==> config.mk <==
export PLATFORM = ihp-sg13g2
export DESIGN_NAME = alu_multicycle_flat
export DESIGN_NICKNAME = d
export VERILOG_FILES = /design/src/rtl/cpu_pkg.sv /design/src/rtl/alu_multicycle_if.sv /design/src/rtl/shift_add_multiplier.sv /design/src/rtl/alu_multicycle.sv /design/src/flat_wrapper.sv
export SDC_FILE = /design/constraint.sdc
export NUM_CORES = 1
export LEC_CHECK = 0
export BUFFER_PORTS_ARGS = -buffer_cell sg13g2_buf_2
export CORE_MARGIN = 22
export CORE_UTILIZATION = 25
export DETAILED_ROUTE_END_ITERATION = 6
export GPL_TIMING_DRIVEN = 0
export PLACE_DENSITY_LB_ADDON = 0.15
export SLEW_MARGIN = 20
export SYNTH_ARGS = -nofsm -noshare
export SYNTH_HDL_FRONTEND = slang
export SYNTH_SLANG_ARGS = --single-unit
==> constraint.sdc <==
create_clock -name clk -period 8.3 [get_ports clk]
set_input_delay 0.83 -clock clk [delete_from_list [all_inputs] [get_ports clk]]
set_output_delay 0.83 -clock clk [all_outputs]
set_load 0.01 [all_outputs]
==> src/rtl/cpu_pkg.sv <==
// Shared CPU definitions: datapath widths common with the register array,
// ALU opcode values and the execute-stage FSM state encoding.
package cpu_pkg;

    localparam int BITS_DATA_DEF = 32;
    localparam int BITS_ADDR_DEF = 3;
    localparam int BITS_OP_DEF   = 3;

    localparam logic [BITS_OP_DEF-1:0] OP_ADD = 3'd0;
    localparam logic [BITS_OP_DEF-1:0] OP_SUB = 3'd1;
    localparam logic [BITS_OP_DEF-1:0] OP_AND = 3'd2;
    localparam logic [BITS_OP_DEF-1:0] OP_OR  = 3'd3;
    localparam logic [BITS_OP_DEF-1:0] OP_XOR = 3'd4;
    localparam logic [BITS_OP_DEF-1:0] OP_SLT = 3'd5;
    localparam logic [BITS_OP_DEF-1:0] OP_SLL = 3'd6;
    localparam logic [BITS_OP_DEF-1:0] OP_MUL = 3'd7;

    typedef enum logic [1:0] {
        ST_IDLE = 2'd0,
        ST_MUL  = 2'd1,
        ST_DONE = 2'd2
    } state_t;

endpackage

==> src/rtl/alu_multicycle_if.sv <==
// Execute-stage handshake bus.
//   Issue side : inValid/inReady, opcode, operand1, operand2, dirrDestIn
//   Result side: outValid/outReady, result, dirrDestOut, zeroFlag
// The slave modport is the ALU; the master modport is the control/writeback side.
interface alu_multicycle_if
    import cpu_pkg::*;
#(
    parameter int BITS_DATA = BITS_DATA_DEF,
    parameter int BITS_ADDR = BITS_ADDR_DEF,
    parameter int BITS_OP   = BITS_OP_DEF
);
    logic                 inValid;
    logic                 inReady;
    logic [BITS_OP-1:0]   opcode;
    logic [BITS_DATA-1:0] operand1;
    logic [BITS_DATA-1:0] operand2;
    logic [BITS_ADDR-1:0] dirrDestIn;
    logic                 outValid;
    logic                 outReady;
    logic [BITS_DATA-1:0] result;
    logic [BITS_ADDR-1:0] dirrDestOut;
    logic                 zeroFlag;

    modport slave (
        input  inValid, opcode, operand1, operand2, dirrDestIn, outReady,
        output inReady, outValid, result, dirrDestOut, zeroFlag
    );

    modport master (
        output inValid, opcode, operand1, operand2, dirrDestIn, outReady,
        input  inReady, outValid, result, dirrDestOut, zeroFlag
    );
endinterface

==> src/rtl/shift_add_multiplier.sv <==
// Iterative shift-add multiplier producing the low BITS_DATA bits of an
// unsigned product. A start pulse loads the operands; exactly BITS_DATA
// iterations follow, and done pulses during the last one with product
// already including that final partial product.
//   clk, reset   : clock, synchronous active-high reset
//   start        : load multiplicand/multiplier, clear accumulator
//   multiplicand : operand shifted left each iteration
//   multiplier   : operand shifted right each iteration (LSB gates the add)
//   done         : high in the final iteration cycle
//   product      : accumulator plus the current partial product
module shift_add_multiplier
    import cpu_pkg::*;
#(
    parameter int BITS_DATA = BITS_DATA_DEF
) (
    input  logic                 clk,
    input  logic                 reset,
    input  logic                 start,
    input  logic [BITS_DATA-1:0] multiplicand,
    input  logic [BITS_DATA-1:0] multiplier,
    output logic                 done,
    output logic [BITS_DATA-1:0] product
);
    localparam int CNT_W = (BITS_DATA > 1) ? $clog2(BITS_DATA) : 1;
    localparam logic [CNT_W-1:0] LAST_COUNT = CNT_W'(BITS_DATA - 1);
    localparam logic [CNT_W-1:0] CNT_ONE    = CNT_W'(1);

    logic [BITS_DATA-1:0] mcand_r;
    logic [BITS_DATA-1:0] mplier_r;
    logic [BITS_DATA-1:0] acc_r;
    logic [BITS_DATA-1:0] acc_sum_s;
    logic [CNT_W-1:0]     count_r;
    logic                 busy_r;

    // Accumulator plus the partial product selected by the multiplier LSB
    always_comb begin
        acc_sum_s = acc_r;
        if (mplier_r[0]) begin
            acc_sum_s = acc_r + mcand_r;
        end else begin
            acc_sum_s = acc_r;
        end
    end

    assign done    = busy_r && (count_r == LAST_COUNT);
    assign product = acc_sum_s;

    // Operand load on start, then one shift-add iteration per cycle
    always_ff @(posedge clk) begin
        if (reset) begin
            mcand_r  <= '0;
            mplier_r <= '0;
            acc_r    <= '0;
            count_r  <= '0;
            busy_r   <= 1'b0;
        end else if (start) begin
            mcand_r  <= multiplicand;
            mplier_r <= multiplier;
            acc_r    <= '0;
            count_r  <= '0;
            busy_r   <= 1'b1;
        end else if (busy_r) begin
            acc_r    <= acc_sum_s;
            mcand_r  <= mcand_r << 1;
            mplier_r <= mplier_r >> 1;
            if (done) begin
                busy_r  <= 1'b0;
                count_r <= '0;
            end else begin
                count_r <= count_r + CNT_ONE;
            end
        end
    end
endmodule

==> src/rtl/alu_multicycle.sv <==
// Execute stage: single-cycle ALU ops plus an iterative multiply, with a
// valid/ready handshake on the issue and result sides. One op is in flight
// at a time; the result is held in DONE until writeback takes it.
//   clk, reset : clock, synchronous active-high reset
//   bus        : alu_multicycle_if slave (issue + result handshakes)
module alu_multicycle
    import cpu_pkg::*;
#(
    parameter int BITS_DATA = BITS_DATA_DEF,
    parameter int BITS_ADDR = BITS_ADDR_DEF,
    parameter int BITS_OP   = BITS_OP_DEF
) (
    input  logic              clk,
    input  logic              reset,
    alu_multicycle_if.slave   bus
);
    localparam int SHAMT_W = (BITS_DATA > 1) ? $clog2(BITS_DATA) : 1;
    localparam logic [BITS_DATA-1:0] DATA_ONE = BITS_DATA'(1);

    state_t               state_r;
    state_t               state_nxt_s;
    logic                 in_ready_r;
    logic                 out_valid_r;
    logic                 in_ready_nxt_s;
    logic                 out_valid_nxt_s;
    logic [BITS_DATA-1:0] result_r;
    logic [BITS_ADDR-1:0] dest_r;
    logic                 zero_r;
    logic [BITS_OP-1:0]   op_s;
    logic [BITS_DATA-1:0] alu_s;
    logic [BITS_DATA-1:0] mul_product_s;
    logic                 accept_s;
    logic                 mul_start_s;
    logic                 mul_done_s;

    assign op_s        = bus.opcode;
    // in_ready_r is high exactly in IDLE, so this is the accept condition
    assign accept_s    = bus.inValid && in_ready_r;
    assign mul_start_s = accept_s && (op_s == OP_MUL);

    // Single-cycle ALU result for the opcode presented this cycle
    always_comb begin
        alu_s = '0;
        case (op_s)
            OP_ADD:  alu_s = bus.operand1 + bus.operand2;
            OP_SUB:  alu_s = bus.operand1 - bus.operand2;
            OP_AND:  alu_s = bus.operand1 & bus.operand2;
            OP_OR:   alu_s = bus.operand1 | bus.operand2;
            OP_XOR:  alu_s = bus.operand1 ^ bus.operand2;
            OP_SLT:  alu_s = ($signed(bus.operand1) < $signed(bus.operand2)) ? DATA_ONE : '0;
            OP_SLL:  alu_s = bus.operand1 << bus.operand2[SHAMT_W-1:0];
            default: alu_s = '0;
        endcase
    end

    shift_add_multiplier #(
        .BITS_DATA (BITS_DATA)
    ) u_mul (
        .clk          (clk),
        .reset        (reset),
        .start        (mul_start_s),
        .multiplicand (bus.operand1),
        .multiplier   (bus.operand2),
        .done         (mul_done_s),
        .product      (mul_product_s)
    );

    // FSM state register; handshake outputs are registered alongside it
    always_ff @(posedge clk) begin
        if (reset) begin
            state_r     <= ST_IDLE;
            in_ready_r  <= 1'b1;
            out_valid_r <= 1'b0;
        end else begin
            state_r     <= state_nxt_s;
            in_ready_r  <= in_ready_nxt_s;
            out_valid_r <= out_valid_nxt_s;
        end
    end

    // FSM next-state logic
    always_comb begin
        state_nxt_s = state_r;
        case (state_r)
            ST_IDLE: begin
                if (accept_s) begin
                    state_nxt_s = (op_s == OP_MUL) ? ST_MUL : ST_DONE;
                end else begin
                    state_nxt_s = ST_IDLE;
                end
            end
            ST_MUL: begin
                if (mul_done_s) begin
                    state_nxt_s = ST_DONE;
                end else begin
                    state_nxt_s = ST_MUL;
                end
            end
            ST_DONE: begin
                if (bus.outReady) begin
                    state_nxt_s = ST_IDLE;
                end else begin
                    state_nxt_s = ST_DONE;
                end
            end
            default: state_nxt_s = ST_IDLE;
        endcase
    end

    // FSM outputs decoded from the next state so they register with it
    always_comb begin
        in_ready_nxt_s  = 1'b0;
        out_valid_nxt_s = 1'b0;
        case (state_nxt_s)
            ST_IDLE: begin
                in_ready_nxt_s  = 1'b1;
                out_valid_nxt_s = 1'b0;
            end
            ST_MUL: begin
                in_ready_nxt_s  = 1'b0;
                out_valid_nxt_s = 1'b0;
            end
            ST_DONE: begin
                in_ready_nxt_s  = 1'b0;
                out_valid_nxt_s = 1'b1;
            end
            default: begin
                in_ready_nxt_s  = 1'b0;
                out_valid_nxt_s = 1'b0;
            end
        endcase
    end

    // Result, destination and zero flag capture; held untouched in DONE
    always_ff @(posedge clk) begin
        if (reset) begin
            result_r <= '0;
            dest_r   <= '0;
            zero_r   <= 1'b1;
        end else if (accept_s) begin
            dest_r <= bus.dirrDestIn;
            if (op_s != OP_MUL) begin
                result_r <= alu_s;
                zero_r   <= (alu_s == '0);
            end
        end else if ((state_r == ST_MUL) && mul_done_s) begin
            result_r <= mul_product_s;
            zero_r   <= (mul_product_s == '0);
        end
    end

    assign bus.inReady     = in_ready_r;
    assign bus.outValid    = out_valid_r;
    assign bus.result      = result_r;
    assign bus.dirrDestOut = dest_r;
    assign bus.zeroFlag    = zero_r;
endmodule
==> src/flat_wrapper.sv <==
// flat-port wrapper written by rule: the top's interface ports become plain ports
module alu_multicycle_flat import cpu_pkg::*;
#(
    parameter int BITS_DATA = BITS_DATA_DEF,
    parameter int BITS_ADDR = BITS_ADDR_DEF,
    parameter int BITS_OP   = BITS_OP_DEF
)
  (clk, reset, bus_inValid, bus_opcode, bus_operand1, bus_operand2, bus_dirrDestIn, bus_outReady, bus_inReady, bus_outValid, bus_result, bus_dirrDestOut, bus_zeroFlag);
  alu_multicycle_if #(.BITS_DATA(BITS_DATA), .BITS_ADDR(BITS_ADDR), .BITS_OP(BITS_OP)) bus_i ();
  input  logic clk;
  input  logic reset;
  input wire logic [$bits(bus_i.inValid)-1:0] bus_inValid;
  input wire logic [$bits(bus_i.opcode)-1:0] bus_opcode;
  input wire logic [$bits(bus_i.operand1)-1:0] bus_operand1;
  input wire logic [$bits(bus_i.operand2)-1:0] bus_operand2;
  input wire logic [$bits(bus_i.dirrDestIn)-1:0] bus_dirrDestIn;
  input wire logic [$bits(bus_i.outReady)-1:0] bus_outReady;
  output wire logic [$bits(bus_i.inReady)-1:0] bus_inReady;
  output wire logic [$bits(bus_i.outValid)-1:0] bus_outValid;
  output wire logic [$bits(bus_i.result)-1:0] bus_result;
  output wire logic [$bits(bus_i.dirrDestOut)-1:0] bus_dirrDestOut;
  output wire logic [$bits(bus_i.zeroFlag)-1:0] bus_zeroFlag;
  assign bus_i.inValid = bus_inValid;
  assign bus_i.opcode = bus_opcode;
  assign bus_i.operand1 = bus_operand1;
  assign bus_i.operand2 = bus_operand2;
  assign bus_i.dirrDestIn = bus_dirrDestIn;
  assign bus_i.outReady = bus_outReady;
  assign bus_inReady = bus_i.inReady;
  assign bus_outValid = bus_i.outValid;
  assign bus_result = bus_i.result;
  assign bus_dirrDestOut = bus_i.dirrDestOut;
  assign bus_zeroFlag = bus_i.zeroFlag;
  alu_multicycle #(.BITS_DATA(BITS_DATA), .BITS_ADDR(BITS_ADDR), .BITS_OP(BITS_OP)) u_core (.clk(clk), .reset(reset), .bus(bus_i));
endmodule
# [Yosys cells after proc, flatten, opt, wreduce, memory -nomap -nowiden]
# Cells that the tools add are included.
# Widths: inputs -> output; s select.
[totals] register_bits=142 latch_bits=0 mem_bits_rw=0 mem_bits_ro=0 in_bits=74 word_cells=70 mem_count=0
[classes] add_sub_neg=4 multipliers=0 div=0 n_lt_le_gt_ge=1 n_eq_ne=13 n_shift=1 n_mux=24 n_bitwise=3 reduce_logical=13
[ops] cell="$mux 32" count=8
[ops] cell="$pmux 32 s7" count=1
[ops] cell="$add 32x32->32" count=2
[ops] cell="$logic_not 32->1" count=2
[ops] cell="$and 32x32->32" count=1
[ops] cell="$lt 32x32->1" count=1
[ops] cell="$or 32x32->32" count=1
[ops] cell="$shl 32x5->32" count=1
[ops] cell="$sub 32x32->32" count=1
[ops] cell="$xor 32x32->32" count=1
[ops] cell="$eq 3x3->1 const B" count=4
[ops] cell="$mux 1" count=9
[ops] cell="$mux 2" count=4
[ops] cell="$eq 3x2->1 const B" count=2
[ops] cell="$pmux 2 s3" count=1
[ops] cell="$add 5x1->5 const B" count=1
[ops] cell="$eq 5x5->1 const B" count=1
[ops] cell="$mux 5" count=1
[ops] cell="$eq 2x2->1 const B" count=2
[ops] cell="$logic_and 1x1->1" count=4
[ops] cell="$logic_not 2->1" count=2
[ops] cell="$reduce_bool 2->1" count=2
[ops] cell="$eq 3x1->1 const B" count=1
[ops] cell="$logic_not 3->1" count=1
[ops] cell="5 further kinds" count=5

# [Longest topological paths before layout]
# Gate-level depths: netlist of the first run.
[depth] word_depth=6 depth_mapped=24 depth_no_buf=18

# [Modules after synthesis]
# From an unflattened synthesis of the first run, not the netlist that was laid out.
[hier_totals] hier_cells=2430 hier_area_um2=29304.3
[by_module_without_submodules] mod="shift_add_multiplier" n_inst=1 cells_each=1077 area_per_inst_um2=14712.4 seq_area_each_um2=4996.9
[by_module_without_submodules] mod="alu_multicycle" n_inst=1 cells_each=1353 area_per_inst_um2=14591.9 seq_area_each_um2=1910.6

# [Worst setup path after synthesis of the first run]
# Ideal clock, no wire load.
[synth_timing] kind="input port to flip-flop" startpoint="input port bus_operand1[17]" endpoint="register u_core.zero_r, in the netlist u_core.bus.zeroFlag" t_arrival_ps=3167 t_required_ps=8173 path_slack_ps=5006 stages=23 path_buffers=5 path_cell_list="buf_2 -> nand2b_1 -> buf_2 -> nand2_2 -> or2_1 -> or4_1 -> or2_1 -> buf_1 -> nor2_1 -> o21ai_1 -> a21o_1 -> a221oi_1 -> or3_1 -> nand4_1 -> buf_4 -> a22oi_1 -> o21ai_1 -> buf_2 -> nand4_1 -> nand4_1 -> nor4_1 -> a221oi_1 -> o21ai_1"
[synth_between] elab_chain_cells=6
[synth_rtl] item="start: declaration" line_no="flat_wrapper.sv:14" source="input wire logic [$bits(bus_i.operand1)-1:0] bus_operand1;"
[synth_rtl] item="$lt 32x32->1" line_no="alu_multicycle.sv:50" source="OP_SLT: alu_s = ($signed(bus.operand1) < $signed(bus.operand2)) ? DATA_ONE : '0;"
[synth_rtl] item="$mux 1" line_no="alu_multicycle.sv:50"
[synth_rtl] item="$pmux 32 s7 (*)" line_no="alu_multicycle.sv:44" source="case (op_s)"
[synth_rtl] item="$logic_not 32->1 (*)" line_no="alu_multicycle.sv:144" source="zero_r <= (alu_s == '0);"
[synth_rtl] item="$mux 1 (*)" line_no="alu_multicycle.sv:142" source="if (op_s != OP_MUL) begin"
[synth_rtl] item="$mux 1 (*)" line_no="alu_multicycle.sv:140" source="end else if (accept_s) begin"
[synth_rtl] item="end signal: assignment" line_no="alu_multicycle.sv:144"
[synth_rtl] item="end signal: assignment" line_no="alu_multicycle.sv:148" source="zero_r <= (mul_product_s == '0);"
[synth_rtl] item="end: declaration" line_no="alu_multicycle.sv:28" source="logic zero_r;"
# Every way passes the cells marked *; elsewhere a longest branch is shown, timed or not. The select of a mux whose other input is x is not followed.
# A chain may end at the register's enable or synchronous reset.

# [Worst setup path after layout of the first run]
[layout_timing] startpoint="input port bus_opcode[2]" endpoint="register u_core.zero_r, in the netlist u_core.bus.zeroFlag"
[layout_between] elab_chain_cells=5
[layout_rtl] item="start: declaration" line_no="flat_wrapper.sv:13" source="input wire logic [$bits(bus_i.opcode)-1:0] bus_opcode;"
[layout_rtl] item="$eq 3x3->1, or another cell as far along" line_no="alu_multicycle.sv:44"
[layout_rtl] item="$pmux 32 s7" line_no="alu_multicycle.sv:44"
[layout_rtl] item="$logic_not 32->1" line_no="alu_multicycle.sv:144"
[layout_rtl] item="$mux 1" line_no="alu_multicycle.sv:142"
[layout_rtl] item="$mux 1" line_no="alu_multicycle.sv:140"
# Several ways; a longest one is shown, not always the timed one. The select of a mux whose other input is x is not followed.

==> results.py, run 1 <==
metrics = {
    "power_and_ir_drop": {
        "comb_power_share": 0.188,
        "clockPowerShare": 0.449,
        "p_switching_mw": 0.663,
        "power.total_mw": 2.64,
        "vdd_drop_max_uv": 1560,
        "power_frac_seq": 0.363,
        "power_density_nw_per_um2": 79.3,
        "leakagePower_nw": 5010,
        "p_int_mw": 1.97,
        "p_sw_frac": 0.251,
    },
    "detailed_routing": {
        "dr.pass1.iters": 5,
        "avgViaCountPerCell": 6.50,
        "ant_nets": 0,
        "wl_metal2_mm": 53.0,
        "wire_per_inst_um": 38.9,
        "via_count": 18500,
        "drc": 0,
        "wl_metal3_mm": 51.4,
        "drtIter0Drc": 1304,
        "wl_metal4_mm": 6.15,
        "routed_wirelength_mm": 111,
    },
    "placement": {
        "dp_hpwl_mm": 93.8,
        "place_ws_ns": 3.65,
        "io_buffer_count": 52,
        "routabilityCongestion": 0.526,
    },
    "die": {
        "die_y_um": 381,
        "pin_count": 112,
        "coreArea_um2": 112000,
        "taps": 0,
        "chipWidth_um": 381,
        "num_rows": 88,
        "dieArea_um2": 145000,
        "start_util": 0.253,
    },
    "yosys": {
        "postSynthCellCount": 2439,
        "synth_top_area_share": 0.243,
        "synthFlopType": "dfrbpq_1",
        "yosys.area_share.simple": 0.311,
        "netlist_area_um2": 28400,
        "synth-compound-area-share": 0.228,
        "synth.area.top_cells": "dfrbpq_1, a21oi_1, nor2_1, buf_1, nand2_1",
        "ys_types": 35,
        "muxShareOfSynthArea": 0.0486,
        "syn_area_per_cell_um2": 11.6,
        "ys_ff_latch": 141,
        "synth_comb_area_leader": "simple AND/OR/NAND/NOR gates",
        "ys_seq_area_frac": 0.243,
        "synth_top_cell_by_area": "dfrbpq_1",
        "synth-xor-area-share": 0.0639,
        "synthesis.yosys.warnings": 1,
    },
    "clock_tree": {
        "cts_tree": "done",
        "htree_num_levels": 5,
        "numCtsBuffers": 49,
        "cts.repair.resized": 0,
        "root_buffer": "buf_16",
        "clock_latency_ns": 0.31,
        "holdBufCountCts": 0,
        "cts_sinks": 141,
        "cts_max_path_buffers": 3,
        "clk_pin_slew_ns": 0.02,
        "post-cts-setup-buffers": 0,
    },
    "setup_path": {
        "worst-path-max-fanout": 8,
        "crit_chain": "buf_1 -> buf_1 -> inv_1 -> buf_1 -> buf_1 -> nand2_1 -> buf_1 -> buf_1 -> buf_1 -> buf_1 -> a21oi_1 -> a221oi_1 -> o21ai_1 -> a21oi_1 -> nand4_1 -> nor4_1 -> nand4_1 -> nor4_1 -> a221oi_1 -> o21ai_1",
        "startpoint": "bus_opcode[2]",
        "crit_path_max_incr_delay_ns": 0.33,
        "required_ns": 8.48,
        "crit_slowest_cell": "a21oi_1",
        "r2r_start": "u_core.u_mul.count_r[0]",
        "cp-end-kind": "flip-flop",
        "cp_common_cell": "buf_1",
        "critPathLaunchType": "primary input",
        "path_class": "primary input to flip-flop",
        "critPathArrivalTime_ns": 4.48,
    },
    "layout": {
        "diodes": 0,
        "area_growth_pct": 17.2,
        "nNetsFinal": 2908,
        "seqCellArea_um2": 6910,
        "final_layout_size_suffix_gt1_frac": 0.0615,
        "fillCellCount": 7933,
        "fin_util": 0.297,
        "multi_input_area_um2": 18500,
    },
    "run_status": {
        "status": "finished, violations left",
        "violations": "fanout limit",
    },
    "timing": {
        "relSlewSlack": 0.744,
        "hold_violations": 0,
        "fmax_mhz": 232,
        "worst_pin_slew_ns": 0.641,
        "drv_slew": 0,
        "setup-violations-final": 0,
        "min_period_ns": 4.30,
        "fin_tns_setup_ns": 0,
        "drv_fanout": 1,
        "rsz0062_at_grt": "false",
        "fin_crit_sh": 0.518,
        "clock_skew_ns": 0.00891,
        "setup_ws_ns": 4.00,
    },
    "global_route": {
        "overflow": 0,
        "grtUsageTotal": 0.0983,
        "antenna_found_initial": 0,
        "grt_pass1_vias": 18200,
        "grt_max_degree": 17,
        "grt_pass1_wl_mm": 153,
    },
    "worst_hold_path": {
        "hp-start": "u_core.bus.result[20]",
        "min_path_type": "flip-flop to flip-flop",
    },
    "flow_run": {
        "maxCapViolations": 0,
    },
}
[power groups by stage]
stage                     clock (mW)  sequential [mW]  combinational, mW
after floorplan                    0            0.965              0.297
after global placement             0            0.965              0.459
after detailed placement           0            0.965              0.487
after CTS                       1.20            0.959              0.489
after global routing            1.23            0.960              0.542
final                           1.18            0.959              0.497
[worst max-delay path: cells and delay by family]
family | cells | cell delay [ns]
and+or+nand+nor | 5 | 1.14
buffers and inverters | 9 | 1.69
AOI/OAI and AO/OA | 6 | 0.81
[synthesized netlist by cell type, types with 67 or more instances]
cell	instances
nor2_1	361
inv_1	69
nand2_1	253
nor2b_1	83
nand3_1	67
dfrbpq_1	141
xnor2_1	77
mux2_1	74
o21ai_1	200
a221oi_1	67
a21oi_1	306
buf_1	261
[through the flow]
step	area, µm²	std cells	hold WS, ns
2_1_floorplan	29400	2579	0.289
3_3_place_gp	29900	2631	0.282
3_5_place_dp	31000	2783	0.286
4_1_cts	33300	2845	0.292
5_1_grt	33300	2845	0.305
6_report	33300	2845	0.288
[layout by cell type, fill, tap and decap left out, types with 9 or more instances in the layout]
master / count
dfrbpq_1: 141
buf_4: 15
nand3_1: 67
a22oi_1: 36
tiehi: 141
or4_1: 11
a221oi_1: 67
nand2_1: 253
inv_1: 82
buf_16: 49
mux2_1: 74
nor2_1: 361
buf_1: 413
and2_1: 42
buf_2: 92
nand4_1: 37
a21oi_1: 306
or3_1: 11
o21ai_1: 200
xor2_1: 48
nand2b_1: 53
nor2b_1: 83
and3_1: 9
nor4_1: 20
nor3_1: 40
or2_1: 38
nand3b_1: 14
xnor2_1: 77
a21o_1: 38
[sequential cells by signal, summed over array words and instances, names as in the netlist]
signal                  count
u_core.bus.dirrDestOut      3
u_core.u_mul.mcand_r       32
u_core.bus.outValid         1
u_core.bus.zeroFlag         1
u_core.bus.result          32
u_core.state_r              1
u_core.u_mul.acc_r         32
u_core.u_mul.count_r        5
u_core.bus.inReady          1
u_core.u_mul.busy_r         1
u_core.u_mul.mplier_r      32
[routing by layer]
layer,vias up,global-route usage,share of wire
Metal3,639,0.166,0.46
Metal4,14,0.00681,0.056
Metal2,8829,0.227,0.48
Metal1,9008,-,-
Metal5,-,0,0.0011
[worst paths after layout]
path | end | cells after the start | slack, ns
setup / recovery | u_core.bus.zeroFlag | 20 | 4.00
hold / removal | u_core.bus.result[20] | 2 | 0.29
setup reg to reg | u_core.bus.zeroFlag | 22 | 4.52
hold reg to reg | u_core.bus.result[20] | 2 | 0.29
[kinds of logic (layout without fill, tap and decap cells)]
group | after synthesis | in the layout
buf+inv | 391 | 657
flops | 141 | 141
xor+xnor | 125 | 125
mux | 75 | 75
other cells | 1 | 141
compound gates | 649 | 649
simple gates | 1057 | 1057
[cell type report]
cell class	count	area share
clock inverter	13	0.00213
sequential	141	0.207
timing repair buffer	204	0.0473
tie	141	0.0307
buffer	322	0.0786
multi-input combinational	1906	0.556
clock buffer	49	0.0668
inverter	69	0.0113
Power figures use the tool's default switching activity.
==> run 2: changes to the inputs <==
==> constraint.sdc (replaced) <==
create_clock -name clk -period 4.2 [get_ports clk]
set_input_delay 0.42 -clock clk [delete_from_list [all_inputs] [get_ports clk]]
set_output_delay 0.42 -clock clk [all_outputs]
set_load 0.01 [all_outputs]
==> run 2 against run 1 <==
Net effect:
- the flow still finishes with violations (fanout limit)
- flip-flop and latch count is the same
- routed wire length is essentially flat
- count of clock-buffer cells in the layout is the same
- sequential power grew 97%
- clock skew shrank 0.0011 ns
- non-clock buffer count grew 2
- largest cell class unchanged
- highest routed layer unchanged
==> results.py, run 2 (same netlist as run 1, synthesis figures left out) <==
metrics = {
    "global_route": {
        "overflow": 0,
        "grt_max_degree": 17,
        "antenna_found_initial": 0,
        "grt_pass1_vias": 18200,
        "grt_pass1_wl_mm": 153,
        "grtUsageTotal": 0.0983,
    },
    "timing": {
        "fin_crit_sh": 0.919,
        "setup-violations-final": 0,
        "clock_skew_ns": 0.00781,
        "worst_pin_slew_ns": 0.675,
        "drv_fanout": 1,
        "hold_violations": 0,
        "rsz0062_at_grt": "false",
        "fmax_mhz": 259,
        "relSlewSlack": 0.731,
        "min_period_ns": 3.86,
        "fin_hold_ws_ns": 0.286,
        "drv_slew": 0,
    },
    "layout": {
        "fillCellCount": 7931,
        "fin_util": 0.297,
        "final_layout_size_suffix_gt1_frac": 0.0622,
        "final_area_um2": 33300,
        "final_cell_mix": "buf_1, nor2_1, a21oi_1",
        "diodes": 0,
        "area_growth_pct": 17.3,
        "seqCellArea_um2": 6910,
        "multi_input_area_um2": 18500,
        "final_common_cell": "buf_1",
        "nNetsFinal": 2910,
    },
    "die": {
        "dieArea_um2": 145000,
        "start_util": 0.253,
        "num_rows": 88,
        "taps": 0,
        "die_y_um": 381,
        "pin_count": 112,
        "coreArea_um2": 112000,
        "chipWidth_um": 381,
    },
    "detailed_routing": {
        "routed_wirelength_mm": 111,
        "wire_per_inst_um": 38.9,
        "ant_nets": 0,
        "via_count": 18500,
        "dr.pass1.iters": 5,
        "drtIter0Drc": 1340,
        "avgViaCountPerCell": 6.51,
        "drc": 0,
    },
    "power_and_ir_drop": {
        "comb_power_share": 0.189,
        "vdd_drop_max_uv": 3070,
        "leakagePower_nw": 5010,
        "p_switching_mw": 1.31,
        "power_frac_seq": 0.363,
        "p_sw_frac": 0.251,
        "power_density_nw_per_um2": 157,
        "p_int_mw": 3.90,
        "clockPowerShare": 0.448,
    },
    "clock_tree": {
        "cts_max_path_buffers": 3,
        "cts_tree": "done",
        "htree_num_levels": 5,
        "root_buffer": "buf_16",
        "clk_pin_slew_ns": 0.02,
        "cts_sinks": 141,
        "clock_latency_ns": 0.31,
        "numCtsBuffers": 49,
    },
    "worst_hold_path": {
        "hold_end": "u_core.bus.dirrDestOut[1]",
        "hp-start": "bus_dirrDestIn[1]",
        "hold_depth": 3,
        "min_path_type": "primary input to flip-flop",
    },
    "setup_path": {
        "path_class": "primary input to flip-flop",
        "cp-end-kind": "flip-flop",
        "r2r_setup_slack_ns": 0.39,
        "r2r_start": "u_core.u_mul.count_r[0]",
        "worst-path-max-fanout": 8,
        "critPathLaunchType": "primary input",
        "rr_worst_depth": 22,
        "critPathArrivalTime_ns": 4.04,
        "crit-reg2reg-capture": "u_core.bus.zeroFlag",
        "required_ns": 4.38,
    },
    "placement": {
        "placed_area_um2": 31000,
        "dp_hpwl_mm": 93.8,
        "routabilityCongestion": 0.526,
        "io_buffer_count": 52,
    },
    "run_status": {
        "status": "finished, violations left",
        "violations": "fanout limit",
    },
    "flow_run": {
        "maxCapViolations": 0,
    },
}
==> run 2: cell count changes in the layout (fill, tap and decap cells not counted), sizes merged <==
cell  before  now
buf      575  577
==> run 2: per-stage QoR <==
step	setup WS (ns)	TNS [ns]	total power [mW]	instances
6_report	0.342	0	5.21	2847
5_1_grt	0.0167	0	5.40	2847
4_1_cts	0.360	0	5.22	2845
3_5_place_dp	-0.0427	-0.0427	2.87	2783
3_3_place_gp	0.123	0	2.81	2631
2_1_floorplan	1.32	0	2.49	2579
==> run 2: layout make-up <==
class / instances / area share
flip-flops and latches: 141 / 0.207
clock buffers: 49 / 0.0667
plain buffers: 322 / 0.0785
repair buffers: 206 / 0.0478
clock inverters: 13 / 0.00212
inverters: 69 / 0.0113
multi-input cells: 1906 / 0.556
tie cells: 141 / 0.0307
==> run 2: power groups by stage <==
stage / sequential (mW) / clock, mW / combinational (mW)
final: 1.89 / 2.33 / 0.987
after global routing: 1.90 / 2.43 / 1.07
after CTS: 1.89 / 2.36 / 0.965
after detailed placement: 1.91 / 0 / 0.962
after global placement: 1.91 / 0 / 0.907
after floorplan: 1.91 / 0 / 0.587
==> run 2: worst max-delay path: stages <==
cell and delay (ns):
buf_1 0.06, buf_1 0.18, inv_1 0.10, buf_1 0.16, buf_1 0.27, nand2_1 0.22
buf_1 0.20, buf_1 0.25, buf_1 0.20, buf_1 0.28, a21oi_1 0.09, a221oi_1 0.13
o21ai_1 0.07, a21oi_1 0.35, nand3_1 0.16, nor4_1 0.25, nand4_1 0.17, nor4_1 0.29
a221oi_1 0.14, o21ai_1 0.06
==> run 2: worst max path at each step <==
stage	depth (start not counted)	from	endpoint
floorplan	23	bus_operand1[17]	u_core.bus.zeroFlag
global placement	22	bus_operand1[3]	u_core.bus.zeroFlag
detailed placement	20	bus_opcode[2]	u_core.bus.zeroFlag
CTS	20	bus_opcode[2]	u_core.bus.zeroFlag
global route	21	bus_operand2[4]	u_core.bus.zeroFlag
finish	20	bus_opcode[2]	u_core.bus.zeroFlag
==> run 2: per-layer routing <==
| metal | GRT usage | wire length, µm |
|---|---|---|
| Metal2 | 0.227 | 53200 |
| Metal4 | 0.00681 | 6050 |
| Metal5 | 0 | 72 |
| Metal3 | 0.166 | 51400 |
==> run 2: timing repair <==
action	4_1_cts	5_1_grt
resized for setup	0	1
endpoints found under the setup margin	0	1
hold buffers	0	0
setup buffers	0	2
